File: config.mk
export PLATFORM = ihp-sg13g2
export DESIGN_NAME = sync_fifo_ctrl
export DESIGN_NICKNAME = d
export VERILOG_FILES = /design/src/rtl/sync_fifo_ctrl_pkg.sv /design/src/rtl/fifo_flag_gen.sv /design/src/rtl/sync_fifo_ctrl.sv
export SDC_FILE = /design/constraint.sdc
export NUM_CORES = 1
export LEC_CHECK = 0
export ABC_CLOCK_PERIOD_IN_PS = 1900
export BUFFER_PORTS_ARGS = -buffer_cell sg13g2_buf_2
export CAP_MARGIN = 20
export CORE_UTILIZATION = 55
export DETAILED_ROUTE_END_ITERATION = 8
export HOLD_SLACK_MARGIN = 0.12
export PLACE_DENSITY_LB_ADDON = 0.05
export SKIP_LAST_GASP = 1
export SLEW_MARGIN = 20
export SYNTH_ARGS = -nofsm -noshare
export SYNTH_HDL_FRONTEND = slang
export SYNTH_SLANG_ARGS = --single-unit
File: constraint.sdc
create_clock -name sys_clk -period 1.9 [get_ports sys_clk]
set_clock_uncertainty 0.1 [all_clocks]
set_input_delay 0.095 -clock sys_clk [delete_from_list [all_inputs] [get_ports sys_clk]]
set_output_delay 0.095 -clock sys_clk [all_outputs]
set_load 0.03 [all_outputs]
File: src/rtl/sync_fifo_ctrl_pkg.sv
// Shared definitions for the single-clock FIFO controller family.
// Holds the default geometry and threshold values, the depth helper, and the
// presentation-stage state type used when SYNC_FIFO_FWFT_EN is defined.
package sync_fifo_ctrl_pkg;

  localparam int SFC_ADDR_WIDTH_DEF    = 8;
  localparam int SFC_PROG_FULL_MARGIN  = 4;
  localparam int SFC_PROG_EMPTY_DEF    = 4;

  // Number of RAM entries addressed by an aw-bit address.
  function automatic int fifo_depth(input int aw);
    return 32'sd1 <<< aw;
  endfunction

  // First-word-fall-through presentation stage: nothing shown / word shown.
  typedef enum logic {
    ST_IDLE  = 1'b0,
    ST_VALID = 1'b1
  } fwft_state_e;

endpackage

File: src/rtl/fifo_flag_gen.sv
// Combinational FIFO flag decoder.
// Maps an occupancy count (0..DEPTH, ADDR_WIDTH+1 bits) to the standard
// full/empty/almost/programmable flags. All compares are unsigned at the full
// count width so count==DEPTH is never truncated. Shared with the async
// controllers, so it carries no clock and no state.
module fifo_flag_gen
  import sync_fifo_ctrl_pkg::*;
#(
  parameter int ADDR_WIDTH        = SFC_ADDR_WIDTH_DEF,
  parameter int PROG_FULL_THRESH  = fifo_depth(ADDR_WIDTH) - SFC_PROG_FULL_MARGIN,
  parameter int PROG_EMPTY_THRESH = SFC_PROG_EMPTY_DEF
) (
  input  logic [ADDR_WIDTH:0] count,
  output logic                full,
  output logic                empty,
  output logic                almost_full,
  output logic                almost_empty,
  output logic                prog_full,
  output logic                prog_empty
);

  localparam logic [ADDR_WIDTH:0] ZERO_C  = {(ADDR_WIDTH+1){1'b0}};
  localparam logic [ADDR_WIDTH:0] ONE_C   = {{ADDR_WIDTH{1'b0}}, 1'b1};
  localparam logic [ADDR_WIDTH:0] DEPTH_C = {1'b1, {ADDR_WIDTH{1'b0}}};
  localparam logic [ADDR_WIDTH:0] AF_C    = DEPTH_C - ONE_C;
  localparam logic [ADDR_WIDTH:0] PF_C    = (ADDR_WIDTH+1)'(PROG_FULL_THRESH);
  localparam logic [ADDR_WIDTH:0] PE_C    = (ADDR_WIDTH+1)'(PROG_EMPTY_THRESH);

  assign full         = (count == DEPTH_C);
  assign empty        = (count == ZERO_C);
  assign almost_full  = (count >= AF_C);
  assign almost_empty = (count <= ONE_C);
  assign prog_full    = (count >= PF_C);
  assign prog_empty   = (count <= PE_C);

endmodule

File: src/rtl/sync_fifo_ctrl.sv
// Single-clock FIFO pointer and flag controller for an external
// simple-dual-port RAM with 1-cycle read latency.
// Optional feature macro: SYNC_FIFO_FWFT_EN (first-word-fall-through). When
// undefined, reads are issued on request and rd_valid follows one cycle later.
// All flags and elements are registered from the next-state count, so they are
// current in the cycle after the edge that changed the occupancy.
module sync_fifo_ctrl
  import sync_fifo_ctrl_pkg::*;
#(
  parameter int ADDR_WIDTH        = SFC_ADDR_WIDTH_DEF,
  parameter int PROG_FULL_THRESH  = fifo_depth(ADDR_WIDTH) - SFC_PROG_FULL_MARGIN,
  parameter int PROG_EMPTY_THRESH = SFC_PROG_EMPTY_DEF
) (
  input  logic                  sys_clk,
  input  logic                  sys_rst,
  input  logic                  wr_en,
  input  logic                  rd_en,
  output logic                  ram_we,
  output logic [ADDR_WIDTH-1:0] ram_waddr,
  output logic                  ram_re,
  output logic [ADDR_WIDTH-1:0] ram_raddr,
  output logic                  rd_valid,
  output logic                  full,
  output logic                  empty,
  output logic                  almost_full,
  output logic                  almost_empty,
  output logic                  prog_full,
  output logic                  prog_empty,
  output logic [ADDR_WIDTH:0]   elements,
  output logic                  overflow,
  output logic                  underflow
);

  localparam logic [ADDR_WIDTH:0] ZERO_C = {(ADDR_WIDTH+1){1'b0}};
  localparam logic [ADDR_WIDTH:0] ONE_C  = {{ADDR_WIDTH{1'b0}}, 1'b1};

  logic [ADDR_WIDTH:0] wptr_r, rptr_r, count_r, count_nxt_s;
  logic full_r, empty_r, af_r, ae_r, pf_r, pe_r;
  logic overflow_r, underflow_r, rd_valid_r;
  logic wr_acc_s, rd_acc_s, re_s, empty_nxt_s;
  logic f_full_s, f_empty_s, f_af_s, f_ae_s, f_pf_s, f_pe_s;

  assign wr_acc_s = wr_en & ~full_r;

`ifdef SYNC_FIFO_FWFT_EN
  // Words still in RAM exclude the one already held on the RAM output.
  fwft_state_e         state_r;
  logic [ADDR_WIDTH:0] ram_cnt_s;
  logic                ram_has_s, valid_nxt_s;

  assign ram_cnt_s = count_r - {{ADDR_WIDTH{1'b0}}, rd_valid_r};
  assign ram_has_s = (ram_cnt_s != ZERO_C);
  assign rd_acc_s  = rd_en & rd_valid_r;

  // Presentation stage: fetch when idle, refetch on pop so valid stays back-to-back
  always_comb begin
    re_s        = 1'b0;
    valid_nxt_s = 1'b0;
    case (state_r)
      ST_IDLE: begin
        re_s        = ram_has_s;
        valid_nxt_s = ram_has_s;
      end
      ST_VALID: begin
        if (rd_en) begin
          re_s        = ram_has_s;
          valid_nxt_s = ram_has_s;
        end else begin
          re_s        = 1'b0;
          valid_nxt_s = 1'b1;
        end
      end
      default: begin
        re_s        = 1'b0;
        valid_nxt_s = 1'b0;
      end
    endcase
  end

  // Presentation FSM state and its registered valid output
  always_ff @(posedge sys_clk) begin
    if (sys_rst) begin
      state_r    <= ST_IDLE;
      rd_valid_r <= 1'b0;
    end else begin
      state_r    <= valid_nxt_s ? ST_VALID : ST_IDLE;
      rd_valid_r <= valid_nxt_s;
    end
  end

  // A zero count already implies no presented word; either term alone marks empty
  assign empty_nxt_s = f_empty_s | ~valid_nxt_s;
`else
  assign rd_acc_s    = rd_en & ~empty_r;
  assign re_s        = rd_acc_s;
  assign empty_nxt_s = f_empty_s;

  // Read data appears on the RAM output one cycle after the strobe
  always_ff @(posedge sys_clk) begin
    if (sys_rst) begin
      rd_valid_r <= 1'b0;
    end else begin
      rd_valid_r <= re_s;
    end
  end
`endif

  // Occupancy after this edge: simultaneous accepted push and pop cancel
  always_comb begin
    count_nxt_s = count_r;
    case ({wr_acc_s, rd_acc_s})
      2'b10:   count_nxt_s = count_r + ONE_C;
      2'b01:   count_nxt_s = count_r - ONE_C;
      default: count_nxt_s = count_r;
    endcase
  end

  fifo_flag_gen #(
    .ADDR_WIDTH        (ADDR_WIDTH),
    .PROG_FULL_THRESH  (PROG_FULL_THRESH),
    .PROG_EMPTY_THRESH (PROG_EMPTY_THRESH)
  ) u_flag_gen (
    .count        (count_nxt_s),
    .full         (f_full_s),
    .empty        (f_empty_s),
    .almost_full  (f_af_s),
    .almost_empty (f_ae_s),
    .prog_full    (f_pf_s),
    .prog_empty   (f_pe_s)
  );

  // Pointers, occupancy, flags and rejection pulses
  always_ff @(posedge sys_clk) begin
    if (sys_rst) begin
      wptr_r      <= ZERO_C;
      rptr_r      <= ZERO_C;
      count_r     <= ZERO_C;
      full_r      <= 1'b0;
      empty_r     <= 1'b1;
      af_r        <= 1'b0;
      ae_r        <= 1'b1;
      pf_r        <= 1'b0;
      pe_r        <= 1'b1;
      overflow_r  <= 1'b0;
      underflow_r <= 1'b0;
    end else begin
      wptr_r      <= wptr_r + {{ADDR_WIDTH{1'b0}}, wr_acc_s};
      rptr_r      <= rptr_r + {{ADDR_WIDTH{1'b0}}, re_s};
      count_r     <= count_nxt_s;
      full_r      <= f_full_s;
      empty_r     <= empty_nxt_s;
      af_r        <= f_af_s;
      ae_r        <= f_ae_s;
      pf_r        <= f_pf_s;
      pe_r        <= f_pe_s;
      overflow_r  <= wr_en & ~wr_acc_s;
      underflow_r <= rd_en & ~rd_acc_s;
    end
  end

  assign ram_we       = wr_acc_s;
  assign ram_waddr    = wptr_r[ADDR_WIDTH-1:0];
  assign ram_re       = re_s;
  assign ram_raddr    = rptr_r[ADDR_WIDTH-1:0];
  assign rd_valid     = rd_valid_r;
  assign full         = full_r;
  assign empty        = empty_r;
  assign almost_full  = af_r;
  assign almost_empty = ae_r;
  assign prog_full    = pf_r;
  assign prog_empty   = pe_r;
  assign elements     = count_r;
  assign overflow     = overflow_r;
  assign underflow    = underflow_r;

endmodule

==> results of run 1 <==
[state kept, by name, summed over array words and instances (netlist names)]
signal	count
full	1
overflow	1
prog_full	1
rd_valid	1
rptr_r	8
empty	1
almost_full	1
almost_empty	1
underflow	1
wptr_r	8
elements	9
prog_empty	1
[critical path: cells and delay by family]
family	cells	cell delay [ns]
buffers and inverters	4	0.66
AND/OR/NAND/NOR	5	0.70
XOR/XNOR	1	0.12
[area by class of cell]
class / count / area (sq um)
clock buffer: 9 / 131
clock inverter: 6 / 32.7
fill: 296 / 1780
inverter: 6 / 43.5
multi-input combinational: 135 / 1470
sequential: 34 / 1670
tie: 34 / 247
timing repair buffer: 52 / 475
[worst paths after layout]
kind / to / cells past startpoint / start
worst max-delay path: wptr_r[7]$_SDFF_PP0_ / 10 / wr_en
worst min-delay path: overflow$_SDFF_PP0_ / 1 / full$_SDFF_PP0_
worst min register to register: overflow$_SDFF_PP0_ / 1 / full$_SDFF_PP0_
worst max register to register: wptr_r[7]$_SDFF_PP0_ / 8 / full$_SDFF_PP0_
[synth_stat cells]
cell type   n  share of area (%)
nand3_1     6                1.6
and3_2      1               0.38
xor2_1     15                6.5
nor4_2      2                1.3
nand2_1    10                2.2
and2_1      1               0.27
nor3_2      3                1.5
and3_1      3                1.1
a22oi_1     2               0.65
nand2b_2    3                1.3
a21oi_1     6                1.6
a21o_1      3                1.1
buf_8       5                3.5
and4_1      3                1.3
or4_1       1               0.43
xnor2_1    11                4.8
buf_1       2               0.43
tiehi       1               0.22
buf_4       2               0.87
mux2_2      1               0.60
inv_4       2               0.65
inv_1       4               0.65
nand4_1     3               0.98
and2_2      1               0.33
nand3b_1    1               0.38
mux2_1      4                2.2
nand2b_1    1               0.27
dfrbpq_1   34                 50
nor4_1      3               0.98
or2_1       2               0.54
or3_1       1               0.38
nor3_1      6                1.6
nor2_1     33                7.2
o21ai_1     9                2.4
[cell families after synthesis]
group	after synthesis
and+or+nand+nor	84
DFF	34
xor gates and xnor gates	26
AOI/OAI and AO/OA	20
buffers and inverters	15
muxes	5
other	1
[what timing repair did]
item / CTS / global route
resized for setup: 0 / 0
hold buffers: 3 / 0
endpoints found under the hold margin: 9 / 0
[metal layers]
layer	share of wire [%]	GRT usage [%]	up-vias	routed length, microns
Metal1	-	-	797	-
Metal4	2.1	0	0	122
Metal2	56	17.9	640	3200
Metal5	0	0	-	0
Metal3	42	10.3	23	2380
[metrics by stage]
stage	worst slack [ns]	area [sq um]	hold slack (ns)
global placement	0.425	3850	0.172
floorplan	0.479	3590	0.0855
global route	0.261	4060	0.204
finish	0.319	4060	0.192
CTS	0.331	4060	0.193
detailed placement	0.406	3850	0.174
[power groups by stage]
stage                     registers (mW)  logic, mW  clock network (mW)
after floorplan                     1.25      0.375                   0
after global placement              1.17      0.571                   0
after detailed placement            1.17      0.573                   0
after CTS                           1.16      0.580               0.369
after global routing                1.17      0.634               0.405
final                               1.16      0.577               0.356
==> impl_metrics.ini, run 1 <==
[synthesis]
syn_inst = 185
ys_seq_area_share_pct = 49.8
avgSynthCellArea_sq_um = 18.1
syn_area_sq_mm = 0.00335
synth_seq_cells = 34
synth_comb_area_leader = simple AND/OR/NAND/NOR gates
yosys.area_share.xor_xnor_pct = 11.3
ys_types = 34
yosys.area_share.simple_pct = 24.0
synthMuxAreaShare_pct = 2.76
synth-compound-area-share_pct = 5.85
yosysWarnings = 1

[setup_path]
crit_chain = dlygate4sd3_1 > buf_2 > nand2b_2 > inv_4 > buf_1 > and4_1 > and2_2 > nand4_1 > xor2_1 > nor2_1
r2r_setup_slack_ns = 0.38
startpoint_type = input port
crit_required_ns = 1.90
slowest_stage = dlygate4sd3_1
critPathCaptureType = flip-flop
crit_arrival_ns = 1.58
crit_path_max_fanout = 7
cp_slowest_stage_delay_ns = 0.35
crit_type = input port to flip-flop

[sta]
finalHoldViolCount = 0
finalCritPeriodShare_pct = 83.2
worst_slew_pin_slew_ns = 0.267
slew_headroom_pct = 89.3
post-route-min-period_ns = 1.58
drv_fanout = 0
rsz0062_at_grt = no
finalSetupTns_ns = 0
clock.fmax_mhz = 632
setup_viol = 0
slew_violations = 0

[power]
clkPwrFrac_pct = 17.0
p_int_mw = 1.51
ir_worst_vdd_uv = 4140
power_frac_comb_pct = 27.6
p_sw_share_pct = 27.8
power.density_mw_per_mm2 = 514
power_mw = 2.09
p_leak_nw = 130
pwr-share-seq_pct = 55.4
p_sw_mw = 0.582

[drt]
viasPerCell = 5.29
vias = 1460
dr.first_iter.drc_count = 86
avgRoutedWirePerCell_microns = 20.7
antenna_left = 0
dr.pass1.iters = 4
drc = 0
wirelength_microns = 5700

[clock_tree]
cts_root_buf = buf_4
tritoncts = done
cts_setup_buffers = 0
clock_latency_ns = 0.22
clk_pin_slew_worst_paths_ns = 0.04
ctsLongestPathBuffers = 2
clock_sinks = 34
h-tree-depth = 3
cts_buffers = 9

[cells_and_area]
final_util_pct = 69.6
drive_gt1_share_pct = 22.1
layout.cells.non_filler = 276
area_growth_pct = 21.4
antenna_cells = 0
layout.nets = 276
final_common_cell = buf_2
layout_common_cells = buf_2, dfrbpq_1, tiehi, nor2_1, xor2_1

[die]
taps = 0
initial_utilization_pct = 57.3
ios = 40
dieWidth_microns = 113
fp.dieH_microns = 113
core_area_sq_mm = 0.00584
rows = 20
die_area_sq_mm = 0.0128

[global_route]
grt_pass1_vias = 1575
grt_max_degree = 9
track_usage_pct = 6.81
overflow = 0
antenna_found_initial = 0
grt_pass1_wl_microns = 9440

[outcome]
status = complete, no violations

[placement]
finalWeightedCongestion = 0.467
dp_cells = 258
hpwl_microns = 4370
port_buffers = 39

[run]
drv_cap = 0

[worst_hold_path]
hold_path.class = flip-flop to flip-flop
(Power assumes the default switching activity.)
==> run 2, diff against run 1 <==
- ABC_CLOCK_PERIOD_IN_PS: 1900 -> 1400
- CORE_UTILIZATION: 55 -> 50
- clock period: 1.9 -> 1.4 ns (I/O delays scaled with it)
==> run 2 against run 1 <==
  * Sequential share of layout area decreased by 2.0 points
  * Die area up 6.9%
  * Register-to-register slack worse by 0.36 ns
  * Cell count is 7.6% higher
  * Via count up 4.8%
  * Flip-flop and latch count unchanged
  * Routed wire length is 4.4% higher
  * First-iteration DRC count up 1.2%
  * Combinational power increased by 58%
  * Count of clock-buffer cells in the layout rose by 1
  * Largest cell class unchanged
==> impl_metrics.ini, run 2 (synthesis gave the netlist of run 1 again) <==
[setup_path]
critPathCaptureType = flip-flop
reg2reg_depth = 7
reg2reg_from = elements[3]$_SDFF_PP0_
crit_path_start = elements[3]$_SDFF_PP0_
startpoint_type = flip-flop
timing.rr.end = prog_empty$_SDFF_PP1_
crit_type = flip-flop to flip-flop
crit_path_max_fanout = 6
crit_end = prog_empty$_SDFF_PP1_
crit_required_ns = 1.38
crit_arrival_ns = 1.36
r2r_setup_slack_ns = 0.02

[sta]
finalHoldViolCount = 0
finalSetupTns_ns = 0
worst_slew_pin_slew_ns = 0.178
clock.fmax_mhz = 725
post-route-min-period_ns = 1.38
drv_fanout = 0
slew_headroom_pct = 92.9
setup_viol = 0
rsz0062_at_grt = yes
slew_violations = 0
finalCritPeriodShare_pct = 98.5
setup_ws_ns = 0.0208

[clock_tree]
cts_root_buf = buf_4
clock_sinks = 34
clk_pin_slew_worst_paths_ns = 0.05
clock_latency_ns = 0.22
ctsLongestPathBuffers = 2
cts_buffers = 9
h-tree-depth = 3
tritoncts = done

[die]
initial_utilization_pct = 52.0
core_area_sq_mm = 0.00644
dieWidth_microns = 117
fp.dieH_microns = 117
ios = 40
taps = 0
die_area_sq_mm = 0.0136
rows = 21

[placement]
pre_cts_slack_ns = 0.0355
dp_cells = 268
post_dp_cell_area_sq_mm = 0.00394
port_buffers = 39
hpwl_microns = 4460
finalWeightedCongestion = 0.484

[drt]
wirelength_metal2_microns = 3310
antenna_left = 0
dr.pass1.iters = 4
avgRoutedWirePerCell_microns = 20.1
viasPerCell = 5.15
dr.first_iter.drc_count = 87
wirelength_microns = 5960
vias = 1530
wl_metal3_microns = 2510
drc = 0
dr_wl_metal4_microns = 141

[cells_and_area]
final_common_cell = buf_2
drive_gt1_share_pct = 25.9
design_area_sq_mm = 0.00430
multi_input_area_sq_mm = 0.00150
largest_reg_flops = 9
nFillCells = 331
layout.nets = 296
area_growth_pct = 28.5
layout.cells.non_filler = 297
antenna_cells = 0
ff_latch_area_sq_mm = 0.00168
layout_common_cells = buf_2, tiehi, nor2_1, dfrbpq_1, buf_1

[power]
ir_worst_vdd_uv = 9030
power_mw = 2.98
power.density_mw_per_mm2 = 694
p_leak_nw = 156

[run]
drv_cap = 0

[global_route]
grt_pass1_wl_microns = 9480
grt_pass1_vias = 1550
overflow = 0
antenna_found_initial = 0
grt_max_degree = 9
track_usage_pct = 6.27

[outcome]
status = complete, no violations

[worst_hold_path]
hold_path.class = input port to flip-flop
## run 2: layout make-up
class / count / area share (%)
Clock buffer: 10 / 3.21
Clock inverter: 6 / 0.759
Inverter: 6 / 1.01
Multi-Input combinational cell: 135 / 34.9
Sequential cell: 34 / 39.0
Tie cell: 34 / 5.74
Timing Repair Buffer: 72 / 15.4
## run 2: report_power, final
| part | internal, mW | switching (mW) |
|---|---|---|
| clock | 0.256 | 0.243 |
| sequential | 1.51 | 0.0704 |
| combinational | 0.383 | 0.525 |
| total | 2.15 | 0.839 |
## run 2: per-stage QoR
stage               hold WS, ns  util, %
floorplan                0.0605        -
global placement          0.142     61.1
detailed placement        0.140     61.1
CTS                       0.142     65.3
global route              0.152     66.8
finish                    0.137     66.8
## run 2: what timing repair did
item / in CTS / in global routing
setup buffers: 0 / 8
gates resized for setup: 0 / 8
endpoints found under the hold margin: 24 / 0
hold buffers: 6 / 0
setup endpoints to repair: 0 / 9
## run 2: worst min path at each step
| stage | endpoint | depth (start not counted) | from |
|---|---|---|---|
| after floorplan | underflow$_SDFF_PP0_ | 1 | rd_en |
| after global placement | underflow$_SDFF_PP0_ | 2 | rd_en |
| after detailed placement | underflow$_SDFF_PP0_ | 2 | rd_en |
| after CTS | rptr_r[1]$_SDFF_PP0_ | 6 | rd_en |
| after global routing | rptr_r[1]$_SDFF_PP0_ | 6 | rd_en |
| final | rptr_r[1]$_SDFF_PP0_ | 6 | rd_en |
## run 2: per-layer routing
metal	global-route usage (%)	part of all wire [%]	up-vias
Metal1	-	-	832
Metal2	16.2	56	673
Metal3	9.77	42	25
Metal4	0	2.4	0
Metal5	0	0	-
## run 2: worst max-delay path: stages (launching register included)
cell	delay (ns)
dfrbpq_2	0.21
or4_1	0.23
nor3_2	0.15
a22oi_1	0.13
xor2_1	0.15
buf_2	0.12
nand2_2	0.04
o21ai_1	0.11
==> run 3, diff against run 2 <==
--- a/config.mk
+++ b/config.mk
@@ -9,4 +9,5 @@
 export BUFFER_PORTS_ARGS = -buffer_cell sg13g2_buf_2
 export CAP_MARGIN = 20
+export CORE_MARGIN = 20
 export CORE_UTILIZATION = 50
 export DETAILED_ROUTE_END_ITERATION = 8
--- a/constraint.sdc
+++ b/constraint.sdc
@@ -3,3 +3,3 @@
 set_input_delay 0.07 -clock sys_clk [delete_from_list [all_inputs] [get_ports sys_clk]]
 set_output_delay 0.07 -clock sys_clk [all_outputs]
-set_load 0.03 [all_outputs]
+set_load 0.05 [all_outputs]
==> run 3 against run 2 <==
  * Via count rose by 1.1%
  * Flip-flop and latch count did not move
  * Setup slack improved by 0.018 ns
  * Power rose by 1.6%
  * Sequential share of layout area fell by 0.29 points
  * Utilization rose by 3.5 points
  * Largest cell class unchanged
  * Routed wire length fell by 0.15%
==> impl_metrics.ini, run 3 (synthesis gave the netlist of run 1 again) <==
[outcome]
status = complete, no violations

[cells_and_area]
layout_common_cells = buf_2, tiehi, nor2_1, buf_1, dfrbpq_1
final_common_cell = buf_2
layout.nets = 303
multi_input_area_sq_mm = 0.00149
ff_latch_area_sq_mm = 0.00168
drive_gt1_share_pct = 24.1
antenna_cells = 0
largest_reg_flops = 9
area_growth_pct = 29.4
nFillCells = 301

[clock_tree]
ctsLongestPathBuffers = 2
tritoncts = done
cts_root_buf = buf_4
clock_sinks = 34
clk_pin_slew_worst_paths_ns = 0.04
h-tree-depth = 3
clock_latency_ns = 0.22
cts_buffers = 9

[worst_hold_path]
hold_path.class = input port to flip-flop
min_from = rd_en

[setup_path]
crit_arrival_ns = 1.35
crit_type = flip-flop to flip-flop
crit_path_max_fanout = 5
critPathCaptureType = flip-flop
reg2reg_from = elements[1]$_SDFF_PP0_
startpoint_type = flip-flop
crit_required_ns = 1.39
crit_path_start = elements[1]$_SDFF_PP0_

[sta]
finalCritPeriodShare_pct = 97.2
setup_ws_ns = 0.0387
post-route-min-period_ns = 1.36
finalHoldViolCount = 0
hold_slack_ns = 0.212
setup_viol = 0
rsz0062_at_grt = yes
worst_slew_pin_slew_ns = 0.233
slew_violations = 0
drv_fanout = 0
clock.fmax_mhz = 735
slew_headroom_pct = 90.7

[power]
power.density_mw_per_mm2 = 700
power_mw = 3.03
ir_worst_vdd_uv = 8510
p_leak_nw = 137

[drt]
dr.first_iter.drc_count = 75
wirelength_microns = 5950
wl_metal3_microns = 2600
wirelength_metal2_microns = 3220
viasPerCell = 5.11
antenna_left = 0
dr_wl_metal4_microns = 133
drc = 0
avgRoutedWirePerCell_microns = 19.6
vias = 1547
dr.pass1.iters = 4

[die]
taps = 0
initial_utilization_pct = 54.3
dieWidth_microns = 122
ios = 40
rows = 20
die_area_sq_mm = 0.0148
core_area_sq_mm = 0.00617
fp.dieH_microns = 122

[global_route]
antenna_found_initial = 0
grt_pass1_vias = 1475
grt_pass1_wl_microns = 8900
grt_max_degree = 9
overflow = 0
track_usage_pct = 5.58

[placement]
port_buffers = 39
pre_cts_slack_ns = 0.0240
hpwl_microns = 4470
finalWeightedCongestion = 0.497

[run]
drv_cap = 0
-- run 3: cell types whose count changed in the layout (fill, tap and decap cells not counted) --
cell,change
nor3_2,-1
buf_1,+8
nand2_2,-2
nand2_1,+2
dlygate4sd3_1,-1
buf_2,-2
nor3_1,+1
buf_8,+1
-- run 3: critical path: stages (launching register included) --
cell and delay [ns]:
dfrbpq_2 0.20, or4_1 0.23, nor3_2 0.16, a22oi_1 0.14, xor2_1 0.15, nand2b_2 0.16, nor3_2 0.10
-- run 3: repair_timing --
action                                  CTS  global route
endpoints found under the hold margin    14             0
setup buffers                             0            18
endpoints found under the setup margin    0            10
resized for setup                         0             4
hold buffers                              5             0
-- run 3: final cells by class --
class / count / area share [%]
inverters: 6 / 1.01
multi-input cells: 135 / 34.3
clock inverters: 6 / 0.754
flip-flops and latches: 34 / 38.7
tie cells: 34 / 5.70
repair buffers: 79 / 16.5
clock buffers: 9 / 3.02
-- run 3: through the flow --
step           TNS, ns  utilization, %  instances  cell area, sq um
6_report             0            70.2        303              4330
5_1_grt        -0.0795            70.2        303              4330
4_1_cts              0            67.8        286              4180
3_5_place_dp         0            63.8        266              3940
3_3_place_gp         0            63.8        266              3940
2_1_floorplan  -0.0408               -        218              3640
-- run 3: final timing paths --
check / to / slack [ns] / cells past startpoint
max reg2reg: full$_SDFF_PP0_ / 0.04 / 6
min reg2reg: wptr_r[3]$_SDFF_PP0_ / 0.24 / 2
max: full$_SDFF_PP0_ / 0.04 / 6
min: rptr_r[0]$_SDFF_PP0_ / 0.21 / 6
-- run 3: layer usage --
layer,track usage [%],share of wire (%)
Metal2,14.1,54
Metal3,8.89,44
Metal4,0,2.2
Metal5,0,0
-- run 3: where the power goes --
part	internal (mW)	total [mW]	switching, mW
Sequential	1.51	1.58	0.0692
Combinational	0.369	0.986	0.617
Clock	0.248	0.470	0.222
Total	2.12	3.03	0.908
